$ cat src/rtl/ysyx_22051013_fetch_ctrl.sv
// Instruction fetch controller: one outstanding memory request, buffered hand-off to decode.
// Define YSYX_22051013_FETCH_SKID_EN for a two-entry buffer that keeps fetching while decode stalls.
module ysyx_22051013_fetch_ctrl #(
  parameter int              PC_W     = 64,
  parameter int              INST_W   = 32,
  parameter logic [PC_W-1:0] RESET_PC = 64'h8000_0000
) (
  input  logic              clk,
  input  logic              rst_n,
  input  logic              redirect_i,
  input  logic [PC_W-1:0]   redirect_pc_i,
  input  logic [PC_W-1:0]   bpu_pc_i,
  output logic [PC_W-1:0]   fetch_pc_o,
  output logic              ireq_valid_o,
  output logic [PC_W-1:0]   ireq_addr_o,
  input  logic              ireq_ready_i,
  input  logic              iresp_valid_i,
  input  logic [INST_W-1:0] iresp_inst_i,
  output logic              if_valid_o,
  output logic [PC_W-1:0]   if_pc_o,
  output logic [INST_W-1:0] if_inst_o,
  input  logic              id_ready_i
);

  localparam logic [1:0] IDLE = 2'd0;
  localparam logic [1:0] REQ  = 2'd1;
  localparam logic [1:0] WAIT = 2'd2;
  localparam logic [1:0] HOLD = 2'd3;

`ifdef YSYX_22051013_FETCH_SKID_EN
  localparam logic [1:0] DEPTH = 2'd2;
`else
  localparam logic [1:0] DEPTH = 2'd1;
`endif

  logic [1:0]        state;
  logic [1:0]        state_nxt;
  logic [PC_W-1:0]   fetch_pc;
  logic [PC_W-1:0]   fetch_pc_nxt;
  logic [PC_W-1:0]   pend_pc;
  logic [PC_W-1:0]   pend_pc_nxt;
  logic              drop;
  logic              drop_nxt;
  logic [1:0]        cnt;
  logic [1:0]        cnt_nxt;
  logic              push;
  logic              pop;
  logic [PC_W-1:0]   head_pc;
  logic [INST_W-1:0] head_inst;

  // A redirect cycle never transfers, so stale instructions cannot slip into decode.
  assign if_valid_o = (cnt != 2'd0) && !redirect_i;
  assign pop        = if_valid_o && id_ready_i;
  assign push       = (state == WAIT) && iresp_valid_i && !redirect_i && !drop;
  assign fetch_pc_o = fetch_pc;
  assign if_pc_o    = head_pc;
  assign if_inst_o  = head_inst;

  // Buffer occupancy: redirect flushes, otherwise net of push and pop.
  always_comb begin
    cnt_nxt = cnt;
    if (redirect_i) begin
      cnt_nxt = 2'd0;
    end else begin
      cnt_nxt = cnt + {1'b0, push} - {1'b0, pop};
    end
  end

  // Next-state logic; a redirect during an outstanding request is parked until the response returns.
  always_comb begin
    state_nxt    = state;
    fetch_pc_nxt = fetch_pc;
    pend_pc_nxt  = pend_pc;
    drop_nxt     = drop;
    case (state)
      IDLE: begin
        state_nxt = REQ;
        if (redirect_i) begin
          fetch_pc_nxt = redirect_pc_i;
        end else begin
          fetch_pc_nxt = fetch_pc;
        end
      end
      REQ: begin
        if (redirect_i) begin
          pend_pc_nxt = redirect_pc_i;
          drop_nxt    = 1'b1;
        end else begin
          pend_pc_nxt = pend_pc;
        end
        if (ireq_ready_i) begin
          state_nxt = WAIT;
        end else begin
          state_nxt = REQ;
        end
      end
      WAIT: begin
        if (iresp_valid_i) begin
          if (redirect_i) begin
            fetch_pc_nxt = redirect_pc_i;
            drop_nxt     = 1'b0;
            state_nxt    = REQ;
          end else if (drop) begin
            fetch_pc_nxt = pend_pc;
            drop_nxt     = 1'b0;
            state_nxt    = REQ;
          end else begin
            fetch_pc_nxt = bpu_pc_i;
            state_nxt    = (cnt_nxt == DEPTH) ? HOLD : REQ;
          end
        end else if (redirect_i) begin
          pend_pc_nxt = redirect_pc_i;
          drop_nxt    = 1'b1;
          state_nxt   = WAIT;
        end else begin
          state_nxt = WAIT;
        end
      end
      HOLD: begin
        if (redirect_i) begin
          fetch_pc_nxt = redirect_pc_i;
          state_nxt    = REQ;
        end else if (pop) begin
          state_nxt = REQ;
        end else begin
          state_nxt = HOLD;
        end
      end
      default: begin
        state_nxt = IDLE;
      end
    endcase
  end

  // Control state registers.
  always_ff @(posedge clk or negedge rst_n) begin
    if (!rst_n) begin
      state    <= IDLE;
      fetch_pc <= RESET_PC;
      pend_pc  <= {PC_W{1'b0}};
      drop     <= 1'b0;
      cnt      <= 2'd0;
    end else begin
      state    <= state_nxt;
      fetch_pc <= fetch_pc_nxt;
      pend_pc  <= pend_pc_nxt;
      drop     <= drop_nxt;
      cnt      <= cnt_nxt;
    end
  end

  // Request port registered from next state, so address and valid stay stable in REQ.
  always_ff @(posedge clk or negedge rst_n) begin
    if (!rst_n) begin
      ireq_valid_o <= 1'b0;
      ireq_addr_o  <= RESET_PC;
    end else begin
      ireq_valid_o <= (state_nxt == REQ);
      ireq_addr_o  <= fetch_pc_nxt;
    end
  end

`ifdef YSYX_22051013_FETCH_SKID_EN
  logic [PC_W-1:0]   tail_pc;
  logic [INST_W-1:0] tail_inst;

  // Two-entry in-order buffer: head feeds decode, tail shifts forward on pop.
  always_ff @(posedge clk or negedge rst_n) begin
    if (!rst_n) begin
      head_pc   <= {PC_W{1'b0}};
      head_inst <= {INST_W{1'b0}};
      tail_pc   <= {PC_W{1'b0}};
      tail_inst <= {INST_W{1'b0}};
    end else begin
      if (pop && (cnt == 2'd2)) begin
        head_pc   <= tail_pc;
        head_inst <= tail_inst;
      end else if (push && ((cnt == 2'd0) || pop)) begin
        head_pc   <= fetch_pc;
        head_inst <= iresp_inst_i;
      end
      if (push && ((cnt == 2'd2) || ((cnt == 2'd1) && !pop))) begin
        tail_pc   <= fetch_pc;
        tail_inst <= iresp_inst_i;
      end
    end
  end
`else
  // Single-entry buffer; contents hold while decode stalls.
  always_ff @(posedge clk or negedge rst_n) begin
    if (!rst_n) begin
      head_pc   <= {PC_W{1'b0}};
      head_inst <= {INST_W{1'b0}};
    end else if (push) begin
      head_pc   <= fetch_pc;
      head_inst <= iresp_inst_i;
    end
  end
`endif

endmodule

$ cat config.mk
export PLATFORM = asap7
export DESIGN_NAME = ysyx_22051013_fetch_ctrl
export DESIGN_NICKNAME = d
export VERILOG_FILES = /design/src/rtl/ysyx_22051013_fetch_ctrl.sv
export SDC_FILE = /design/constraint.sdc
export NUM_CORES = 1
export LEC_CHECK = 0
export BUFFER_PORTS_ARGS = -buffer_cell BUFx4_ASAP7_75t_R
export CAP_MARGIN = 40
export CORE_UTILIZATION = 49
export CORNER = BC
export DETAILED_ROUTE_END_ITERATION = 7
export PLACE_DENSITY = 0.8
export SYNTH_ARGS = -nofsm -noshare
export SYNTH_HDL_FRONTEND = slang
export SYNTH_SLANG_ARGS = --single-unit
$ cat constraint.sdc
# times in ps, capacitances in fF
create_clock -name clk -period 320 [get_ports clk]
set_input_delay 16 -clock clk [delete_from_list [all_inputs] [get_ports clk]]
set_output_delay 16 -clock clk [all_outputs]
set_load 5 [all_outputs]
==> metrics.txt, run 1 <==
CTS sink count=230; Cell Area, Placed=about 240 µm²; port bufs=roughly 400; post-route ant nets=0; Tcrit/Tclk final=about nine tenths; Die Ht=roughly 22 µm; slew margin rel.=between 50% and 60%; synth unique cells=27; startpoint types=flop; Num CTS Buffers=27; Nets=2562; top cell type's share of synthesized area=approximately 44%; area delta synth->final=45.6%; Comb power frac=between 50% and 60%; status=finished clean; GRT overflow=0; site row count=74; FF-to-FF Start=state[0]; Flop pwr share=26.3%; DR WL M3=between 2000 and 3000 µm; Post-CTS Setup Bufs=0; min-delay worst type=input pin to async pin; flop2flop setup slack=approximately 37 ps; Ports=392; max frequency=~3500 MHz; Yosys reg bits=230; cell area after layout=around 290 µm²; worst skew pair latency=~74 ps; clk slew on worst S/H paths=between 10 and 15 ps; Max VDD drop=just over 0.01 V; Required @ worst endpoint=between 300 and 400 ps; Crit Path Max Fanout=43; Initial Utilization=between 40% and 50%; WL per Instance=~2.1 µm; Final Max Slew Viols=0; Vias/cell=approximately 6.5; RSZ-0062 raised after global routing=false; main area contributors after synthesis=DFFASRHQNx1 44%, OA21x2 10%, AO211x2 7.5%; Post-Syn Area per Cell=~0.14 µm²; layout filler cell count=around 1600; commonest cells after routing, fill and taps aside=508 x BUFx2, 394 x BUFx4, 230 x DFFASRHQNx1, 230 x TIEHIx1, 228 x INVx1; Slew @ Worst Pin=153 ps; Mapped Cells=roughly 1400; # diodes=0; cts repair resizes=0; Setup Viol. Count Final=0; YS warnings=1; share of cells above drive strength 1=61.2%; H-Tree Level Count=1; M2 wire length=between 1500 and 2000 µm; sequential area share after synthesis=a little over two fifths; Via Count=around 17000; Crit Path Class=flop to flop; first-pass GRT wire length=7990 µm; Netlist Area Pre-Place=about 200 µm²; largest net degree at the start of global routing=65; Clk network pwr share=around 14%; DRT iter0 DRCs=between 300 and 400; leakage=157 nW; core area=between 400 and 500 µm²; DRC=0; Clock Skew=about 5.5 ps; Post-DP HPWL=3380 µm; Clock Path Buffers=3; Net Sw Frac=about two fifths; Initial DRT Pass Iterations=4; Max-Cap Viols=0; CP Capture Type=flop; CTS Root Cell=BUFx4; die width=around 22 µm; gr usage total=about 13%; final WL=5390 µm; die area=~500 µm²; NetSw=2.95 mW; Reg-to-Reg End=pend_pc[41]; crit path DAT=342 ps; setup_tns=0 ps; M4 routed WL=between 600 and 700 µm; Worst Reg-to-Reg Cells=7; most common cell after layout, fill and taps aside=BUFx2; leading area contributor after synthesis=DFFASRHQNx1; number of global-route vias before repair=15200; Final Critical Period=approximately 280 ps; Hold Violations, Final=0; TritonCTS clock tree=done; Final Wtd Congestion=about 0.57; Cell Int Power=around 4.6 mW; pwr/cell area=26000 mW/mm²
cell usage after synthesis:
cell type	count
AND2x2	34
OR3x1	2
OR4x1	1
INVx1	228
OR3x2	1
OA221x2	1
AO31x2	64
INVx4	1
DFFASRHQNx1	230
BUFx3	44
NOR2x1	67
AND5x1	1
AOI211x1	2
AND3x1	3
OR2x2	130
OAI21x1	3
OA21x2	196
BUFx2	109
TIEHIx1	1
AOI22x1	2
AOI21x1	2
INVx2	2
NAND2x1	68
BUFx6f	12
BUFx4f	1
AO211x2	64
AO21x1	102
layout make-up:
class | instances | area [µm²] | share of cell area, %
inverter | 231 | 10.2 | 3.53
clock inverter | 4 | 0.321 | 0.111
tie | 230 | 10.1 | 3.49
multi-input combinational | 743 | 87.5 | 30.3
timing repair buffer | 933 | 81.4 | 28.2
sequential | 230 | 87.2 | 30.2
clock buffer | 45 | 7.70 | 2.67
tap | 148 | 4.32 | 1.50
sequential cells by signal, indices dropped and copies added (netlist names):
name          cells
ireq_valid_o      1
pend_pc          64
cnt               2
if_inst_o        32
if_pc_o          64
drop              1
state             2
ireq_addr_o      64
critical path, cell delays in order (launching register included):
cell         delay (ps)
DFFASRHQNx1          57
INVx2                23
OR3x2                30
BUFx6f               27
BUFx3                36
AO211x2              25
BUFx2                14
OA21x2               15
repair_timing:
| action | in CTS | in global routing |
|---|---|---|
| hold buffers | 414 | 91 |
| setup endpoints to repair | 0 | 0 |
| endpoints found under the hold margin | 224 | 35 |
per-stage QoR:
step	std cells	util [%]	total power [mW]	hold WS, ps	worst slack [ps]
after floorplan	1600	-	5.07	-9.79	132
after global placement	2007	60.7	5.96	40.9	84.3
after detailed placement	2008	60.7	6.02	41.9	79.8
after CTS	2471	70.3	7.34	-22.0	64.2
after global routing	2564	72.1	7.72	-0.286	34.2
final	2564	72.1	7.52	2.95	37.3
worst max path at each step:
stage,from,end,depth (start not counted)
final,state[0],pend_pc[41],7
after CTS,state[1],ireq_addr_o[36],5
after floorplan,state[0],pend_pc[54],6
after detailed placement,state[0],pend_pc[42],6
after global placement,redirect_i,ireq_addr_o[41],6
after global routing,state[0],pend_pc[41],7
metal layers:
metal | track usage [%] | share of wire, % | vias to the layer above
M1 | - | - | 6134
M2 | 27.1 | 31 | 8830
M3 | 27.8 | 51 | 1384
M4 | 3.58 | 13 | 288
M5 | 3.54 | 4.9 | 4
M6 | 0 | 0 | 0
M7 | 0 | 0 | -
logic make-up (layout without fill, tap and decap cells):
group	after synthesis	in the layout	share of synthesized area, %
AO/OA/AOI/OAI	436	436	30.4
buffers and inverters	397	1213	12.0
flip-flops	230	230	44.0
other	1	230	0.0221
AND/OR/NAND/NOR	307	307	13.6
power groups by stage:
stage	clock [mW]	combinational, mW	sequential (mW)
floorplan	0	3.13	1.95
global placement	0	3.98	1.98
detailed placement	0	4.04	1.99
CTS	1.04	4.33	1.97
global route	1.08	4.64	2.00
finish	1.04	4.50	1.97
No activity file was read; power rests on OpenSTA's default activity.
==> run 2, diff against run 1 <==
- CELL_PAD_IN_SITES_DETAIL_PLACEMENT: unset -> 0
- CELL_PAD_IN_SITES_GLOBAL_PLACEMENT: unset -> 2
- CORE_UTILIZATION: 49 -> 38
- PLACE_DENSITY: 0.8 -> 0.92
==> run 2 against run 1 <==
  * Worst hold slack worse by 0.56 ps
  * Clock power shrank 19%
  * Sequential share of layout area increased by 2.0 points
  * Via count down 8.9%
  * Die area rose by 26%
  * Count of clock-buffer cells in the layout down 26
  * Critical path depth down 2
  * Cell area fell by 6.3%
  * Sequential power barely moved
  * Largest cell class unchanged
==> metrics.txt, run 2 (synthesized netlist as in run 1, its figures left out) <==
die area=between 600 and 700 µm²; clk slew on worst S/H paths=around 18 ps; Nets=approximately 2300; cts repair resizes=0; Crit Path Class=flop to flop; Clk network pwr share=between 10 and 15%; Final Total Pwr=between 6 and 7 mW; Final Max Slew Viols=0; placed insts=2024; WHS=between 2 and 2.5 ps; Hold Buf Count CTS=285; Max-Cap Viols=0; Crit Path Max Fanout=55; WL per Instance=~2.2 µm; Hold Violations, Final=0; worst skew pair latency=between 60 and 70 ps; max frequency=3680 MHz; Via Count=roughly 15000; Non-Filler Instances=around 2300; startpoint types=flop; TritonCTS clock tree=done; RSZ-0062 raised after global routing=false; Final Core Density=between 50% and 60%; H-Tree Level Count=1; Cell Int Power=around 4.1 mW; CP Capture Type=flop; Final Wtd Congestion=between 0.5 and 0.6; port bufs=slightly below 400; Required @ worst endpoint=around 370 ps; Net Sw Frac=40.7%; largest net degree at the start of global routing=a little under 90; status=finished clean; Tcrit/Tclk final=a little over four fifths; number of global-route vias before repair=between 10000 and 15000; Post-DP HPWL=3540 µm; # diodes=0; setup_tns=0 ps; Vias/cell=roughly 6.5; Comb power frac=between 50% and 60%; slew margin rel.=6.28%; core area=517 µm²; Clock Skew=about 5.0 ps; Ports=between 300 and 400; site row count=84; Initial Utilization=38.4%; GRT overflow=0; Initial DRT Pass Iterations=4; leakage=142 nW; Die Ht=24.8 µm; Slew @ Worst Pin=~300 ps; DRC=0; Setup Viol. Count Final=0; area delta synth->final=36.4%; DRT iter0 DRCs=147; Clock Path Buffers=3; Post-CTS Setup Bufs=0; first-pass GRT wire length=between 7000 and 8000 µm; most common cell after layout, fill and taps aside=BUFx4; Final Critical Period=272 ps; gr usage total=9.95%; NetSw=between 2 and 3 mW; Num CTS Buffers=15; share of cells above drive strength 1=56.7%; pwr/cell area=25800 mW/mm²; CTS sink count=230; final WL=approximately 5200 µm; commonest cells after routing, fill and taps aside=390 x BUFx4, 289 x BUFx2, 230 x DFFASRHQNx1, 230 x TIEHIx1, 228 x INVx1; Max VDD drop=around 0.0073 V; die width=24.8 µm; crit path DAT=~320 ps; post-route ant nets=0; Flop pwr share=about 28%; CTS Root Cell=BUFx8; min-delay worst type=input pin to async pin
run 2: worst max-delay path, stage by stage (launching register included):
cell and delay (ps):
DFFASRHQNx1 69, NAND2x2 45, BUFx6f 38, AO211x2 36
BUFx2 13, OA21x2 15
run 2: layout make-up:
class | instances | area, µm²
sequential | 230 | 87.2
clock inverter | 6 | 0.744
tie | 230 | 10.1
tap | 168 | 4.90
clock buffer | 19 | 4.93
timing repair buffer | 709 | 65.0
fill | 2546 | 246
inverter | 231 | 10.2
multi-input combinational | 743 | 87.5
run 2: layer usage:
metal	global-route usage [%]	vias to the layer above	part of all wire (%)	routed length [µm]
M1	-	5650	-	-
M2	22.4	8355	38	1940
M3	20.9	945	49	2510
M4	2.80	202	10	528
M5	2.26	0	3.7	189
M6	0	0	0	0
M7	0	-	0	0
run 2: path summary, 6_finish.rpt:
| path | depth (start not counted) | slack [ps] | end | startpoint |
|---|---|---|---|---|
| worst max register to register | 5 | 48 | pend_pc[9] | state[1] |
| worst min-delay path | 5 | 2 | ireq_addr_o[29] | rst_n |
| worst max-delay path | 5 | 48 | pend_pc[9] | state[1] |
| max in group asynchronous | 5 | 235 | if_pc_o[16] | rst_n |
| worst min register to register | 2 | 45 | if_pc_o[23] | ireq_addr_o[23] |
| min in group clk | 5 | 4 | if_inst_o[16] | iresp_inst_i[16] |
run 2: power by group through the flow:
stage          clock network, mW  registers, mW  logic [mW]
2_1_floorplan                  0           1.95        3.13
3_3_place_gp                   0           1.99        4.02
5_1_grt                    0.889           1.99        4.32
3_5_place_dp                   0           1.99        4.07
4_1_cts                    0.858           1.97        4.17
6_report                   0.847           1.97        4.16
run 2: per-stage QoR:
| step | area [µm²] | worst slack, ps |
|---|---|---|
| 3_3_place_gp | 243 | 77.7 |
| 2_1_floorplan | 208 | 132 |
| 6_report | 270 | 48.4 |
| 4_1_cts | 270 | 72.3 |
| 3_5_place_dp | 244 | 85.8 |
| 5_1_grt | 270 | 49.5 |
==> run 3, diff against run 2 <==
- CORE_UTILIZATION: 38 -> 36
- PLACE_DENSITY: 0.92 -> 0.88
- clock period: 320 -> 260 ps (I/O delays scaled with it)
==> run 3 against run 2 <==
  * Sequential power rose by 23%
  * Fmax rose by 13%
  * Clock skew rose by 0.40 ps
  * Critical path type unchanged
==> metrics.txt, run 3 (synthesized netlist as in run 1, its figures left out) <==
Tcrit/Tclk final=just over 90%; Max VDD drop=slightly above 0.01 V; Die Ht=25.5 µm; CP max-delay cell=DFFASRHQNx1; Crit Path Max Fanout=between 60 and 70; final WL=~5200 µm; Post-CTS Setup Bufs=0; setup_tns=0 ps; port bufs=between 300 and 400; Post-DP HPWL=3680 µm; CP cell instances=BUFx6f -> NOR2x1 -> AO21x1 -> OR2x2 -> AO31x2; Initial DRT Pass Iterations=4; first-pass GRT wire length=7960 µm; DRT iter0 DRCs=257; die area=648 µm²; number of global-route vias before repair=14600; Initial Utilization=36.4%; layout filler cell count=roughly 2800; largest net degree at the start of global routing=70; H-Tree Level Count=1; # diodes=0; worst skew pair latency=63 ps; crit path DAT=296 ps; clk slew on worst S/H paths=between 15 and 20 ps; Final Wtd Congestion=around 0.57; Max-Cap Viols=0; area delta synth->final=38.0%; CP Capture Type=flop; Setup Viol. Count Final=0; Nets=about 2400; Clock Skew=between 5 and 6 ps; share of cells above drive strength 1=between 50 and 60%; Required @ worst endpoint=between 300 and 400 ps; most common cell after layout, fill and taps aside=BUFx4; site row count=86; Crit Path Class=flop to flop; post-route ant nets=0; CTS Root Cell=BUFx8; Non-Filler Instances=roughly 2400; Hold Violations, Final=0; startpoint types=flop; Vias/cell=approximately 6.4; WHS=about 2.3 ps; WL per Instance=2.19 µm; slew margin rel.=a little under a third; Via Count=roughly 15000; cell area after layout=~270 µm²; Clock Path Buffers=3; slowest cell delay on critical path=approximately 58 ps; leakage=roughly 150 nW; status=finished clean; pwr/cell area=between 30000 and 40000 mW/mm²; RSZ-0062 raised after global routing=false; GRT overflow=0; TritonCTS clock tree=done; min-delay worst type=input pin to async pin; max frequency=around 4200 MHz; die width=around 25 µm; commonest cells after routing, fill and taps aside=390 x BUFx4, 324 x BUFx2, 230 x DFFASRHQNx1, 230 x TIEHIx1, 228 x INVx1; M2 wire length=a little under 2000 µm; Num CTS Buffers=14; Final Max Slew Viols=0; gr usage total=about a tenth; Final Critical Period=~240 ps; M4 routed WL=roughly 530 µm; DR WL M3=2470 µm; DRC=0; Slew @ Worst Pin=around 220 ps; Ports=between 300 and 400; core area=about 540 µm²; CTS sink count=230; Cell Area, Placed=roughly 240 µm²; placed insts=2032
[run 3: cell count changes in the layout (fill, tap and decap cells not counted), moves of 2 or more]
cell,previous run,this run
BUFx16f,14,12
BUFx3,18,16
BUFx6f,10,18
BUFx8,4,7
BUFx2,289,324
[run 3: metrics by stage]
step	util [%]	total power, mW	setup WS [ps]
2_1_floorplan	-	6.24	71.9
3_3_place_gp	44.9	7.42	46.5
3_5_place_dp	44.9	7.45	43.0
4_1_cts	50.2	8.67	30.7
5_1_grt	50.3	8.91	24.4
6_report	50.3	8.64	20.5
[run 3: final cells by class]
type | instances | area (µm²) | area share [%]
Clock buffer | 22 | 5.51 | 2.01
Tie cell | 230 | 10.1 | 3.68
Multi-Input combinational cell | 743 | 87.5 | 32.0
Sequential cell | 230 | 87.2 | 31.9
Tap cell | 172 | 5.02 | 1.83
Inverter | 231 | 10.2 | 3.72
Timing Repair Buffer | 749 | 68.0 | 24.9
Clock inverter | 2 | 0.160 | 0.0586
[run 3: path summary, 6_finish.rpt]
check                                  start         endpoint  slack, ps  cells past startpoint
max                                     drop  ireq_addr_o[11]         20                      5
min                                    rst_n      if_pc_o[42]          2                      5
max reg2reg                             drop  ireq_addr_o[11]         20                      5
min reg2reg                  ireq_addr_o[40]      if_pc_o[40]         42                      2
max in group asynchronous              rst_n  ireq_addr_o[61]        183                      5
min in group clk           redirect_pc_i[47]      pend_pc[47]          3                      5
[run 3: routing by layer]
layer	vias up	GRT usage, %	share of wire (%)
M7	-	0	0
M6	0	0	0
M2	8394	22.0	38
M3	946	19.6	48
M5	0	2.36	4.2
M4	216	2.93	10
M1	5728	-	-
[run 3: critical path: cells and delay by family (launching register included)]
kind / cells / cell delay, ps
DFF: 1 / 58
and+or+nand+nor: 2 / 45
AOI/OAI and AO/OA: 2 / 36
buffers and inverters: 1 / 26
[run 3: repair_timing]
item	CTS	global route
endpoints found under the setup margin	0	0
endpoints found under the hold margin	235	3
hold buffers	320	3
[run 3: where the power goes]
group / switching (mW) / total (mW) / internal [mW]
logic: 2.65 / 5.14 / 2.50
clock network: 0.480 / 1.07 / 0.589
registers: 0.358 / 2.43 / 2.07
total: 3.48 / 8.64 / 5.15
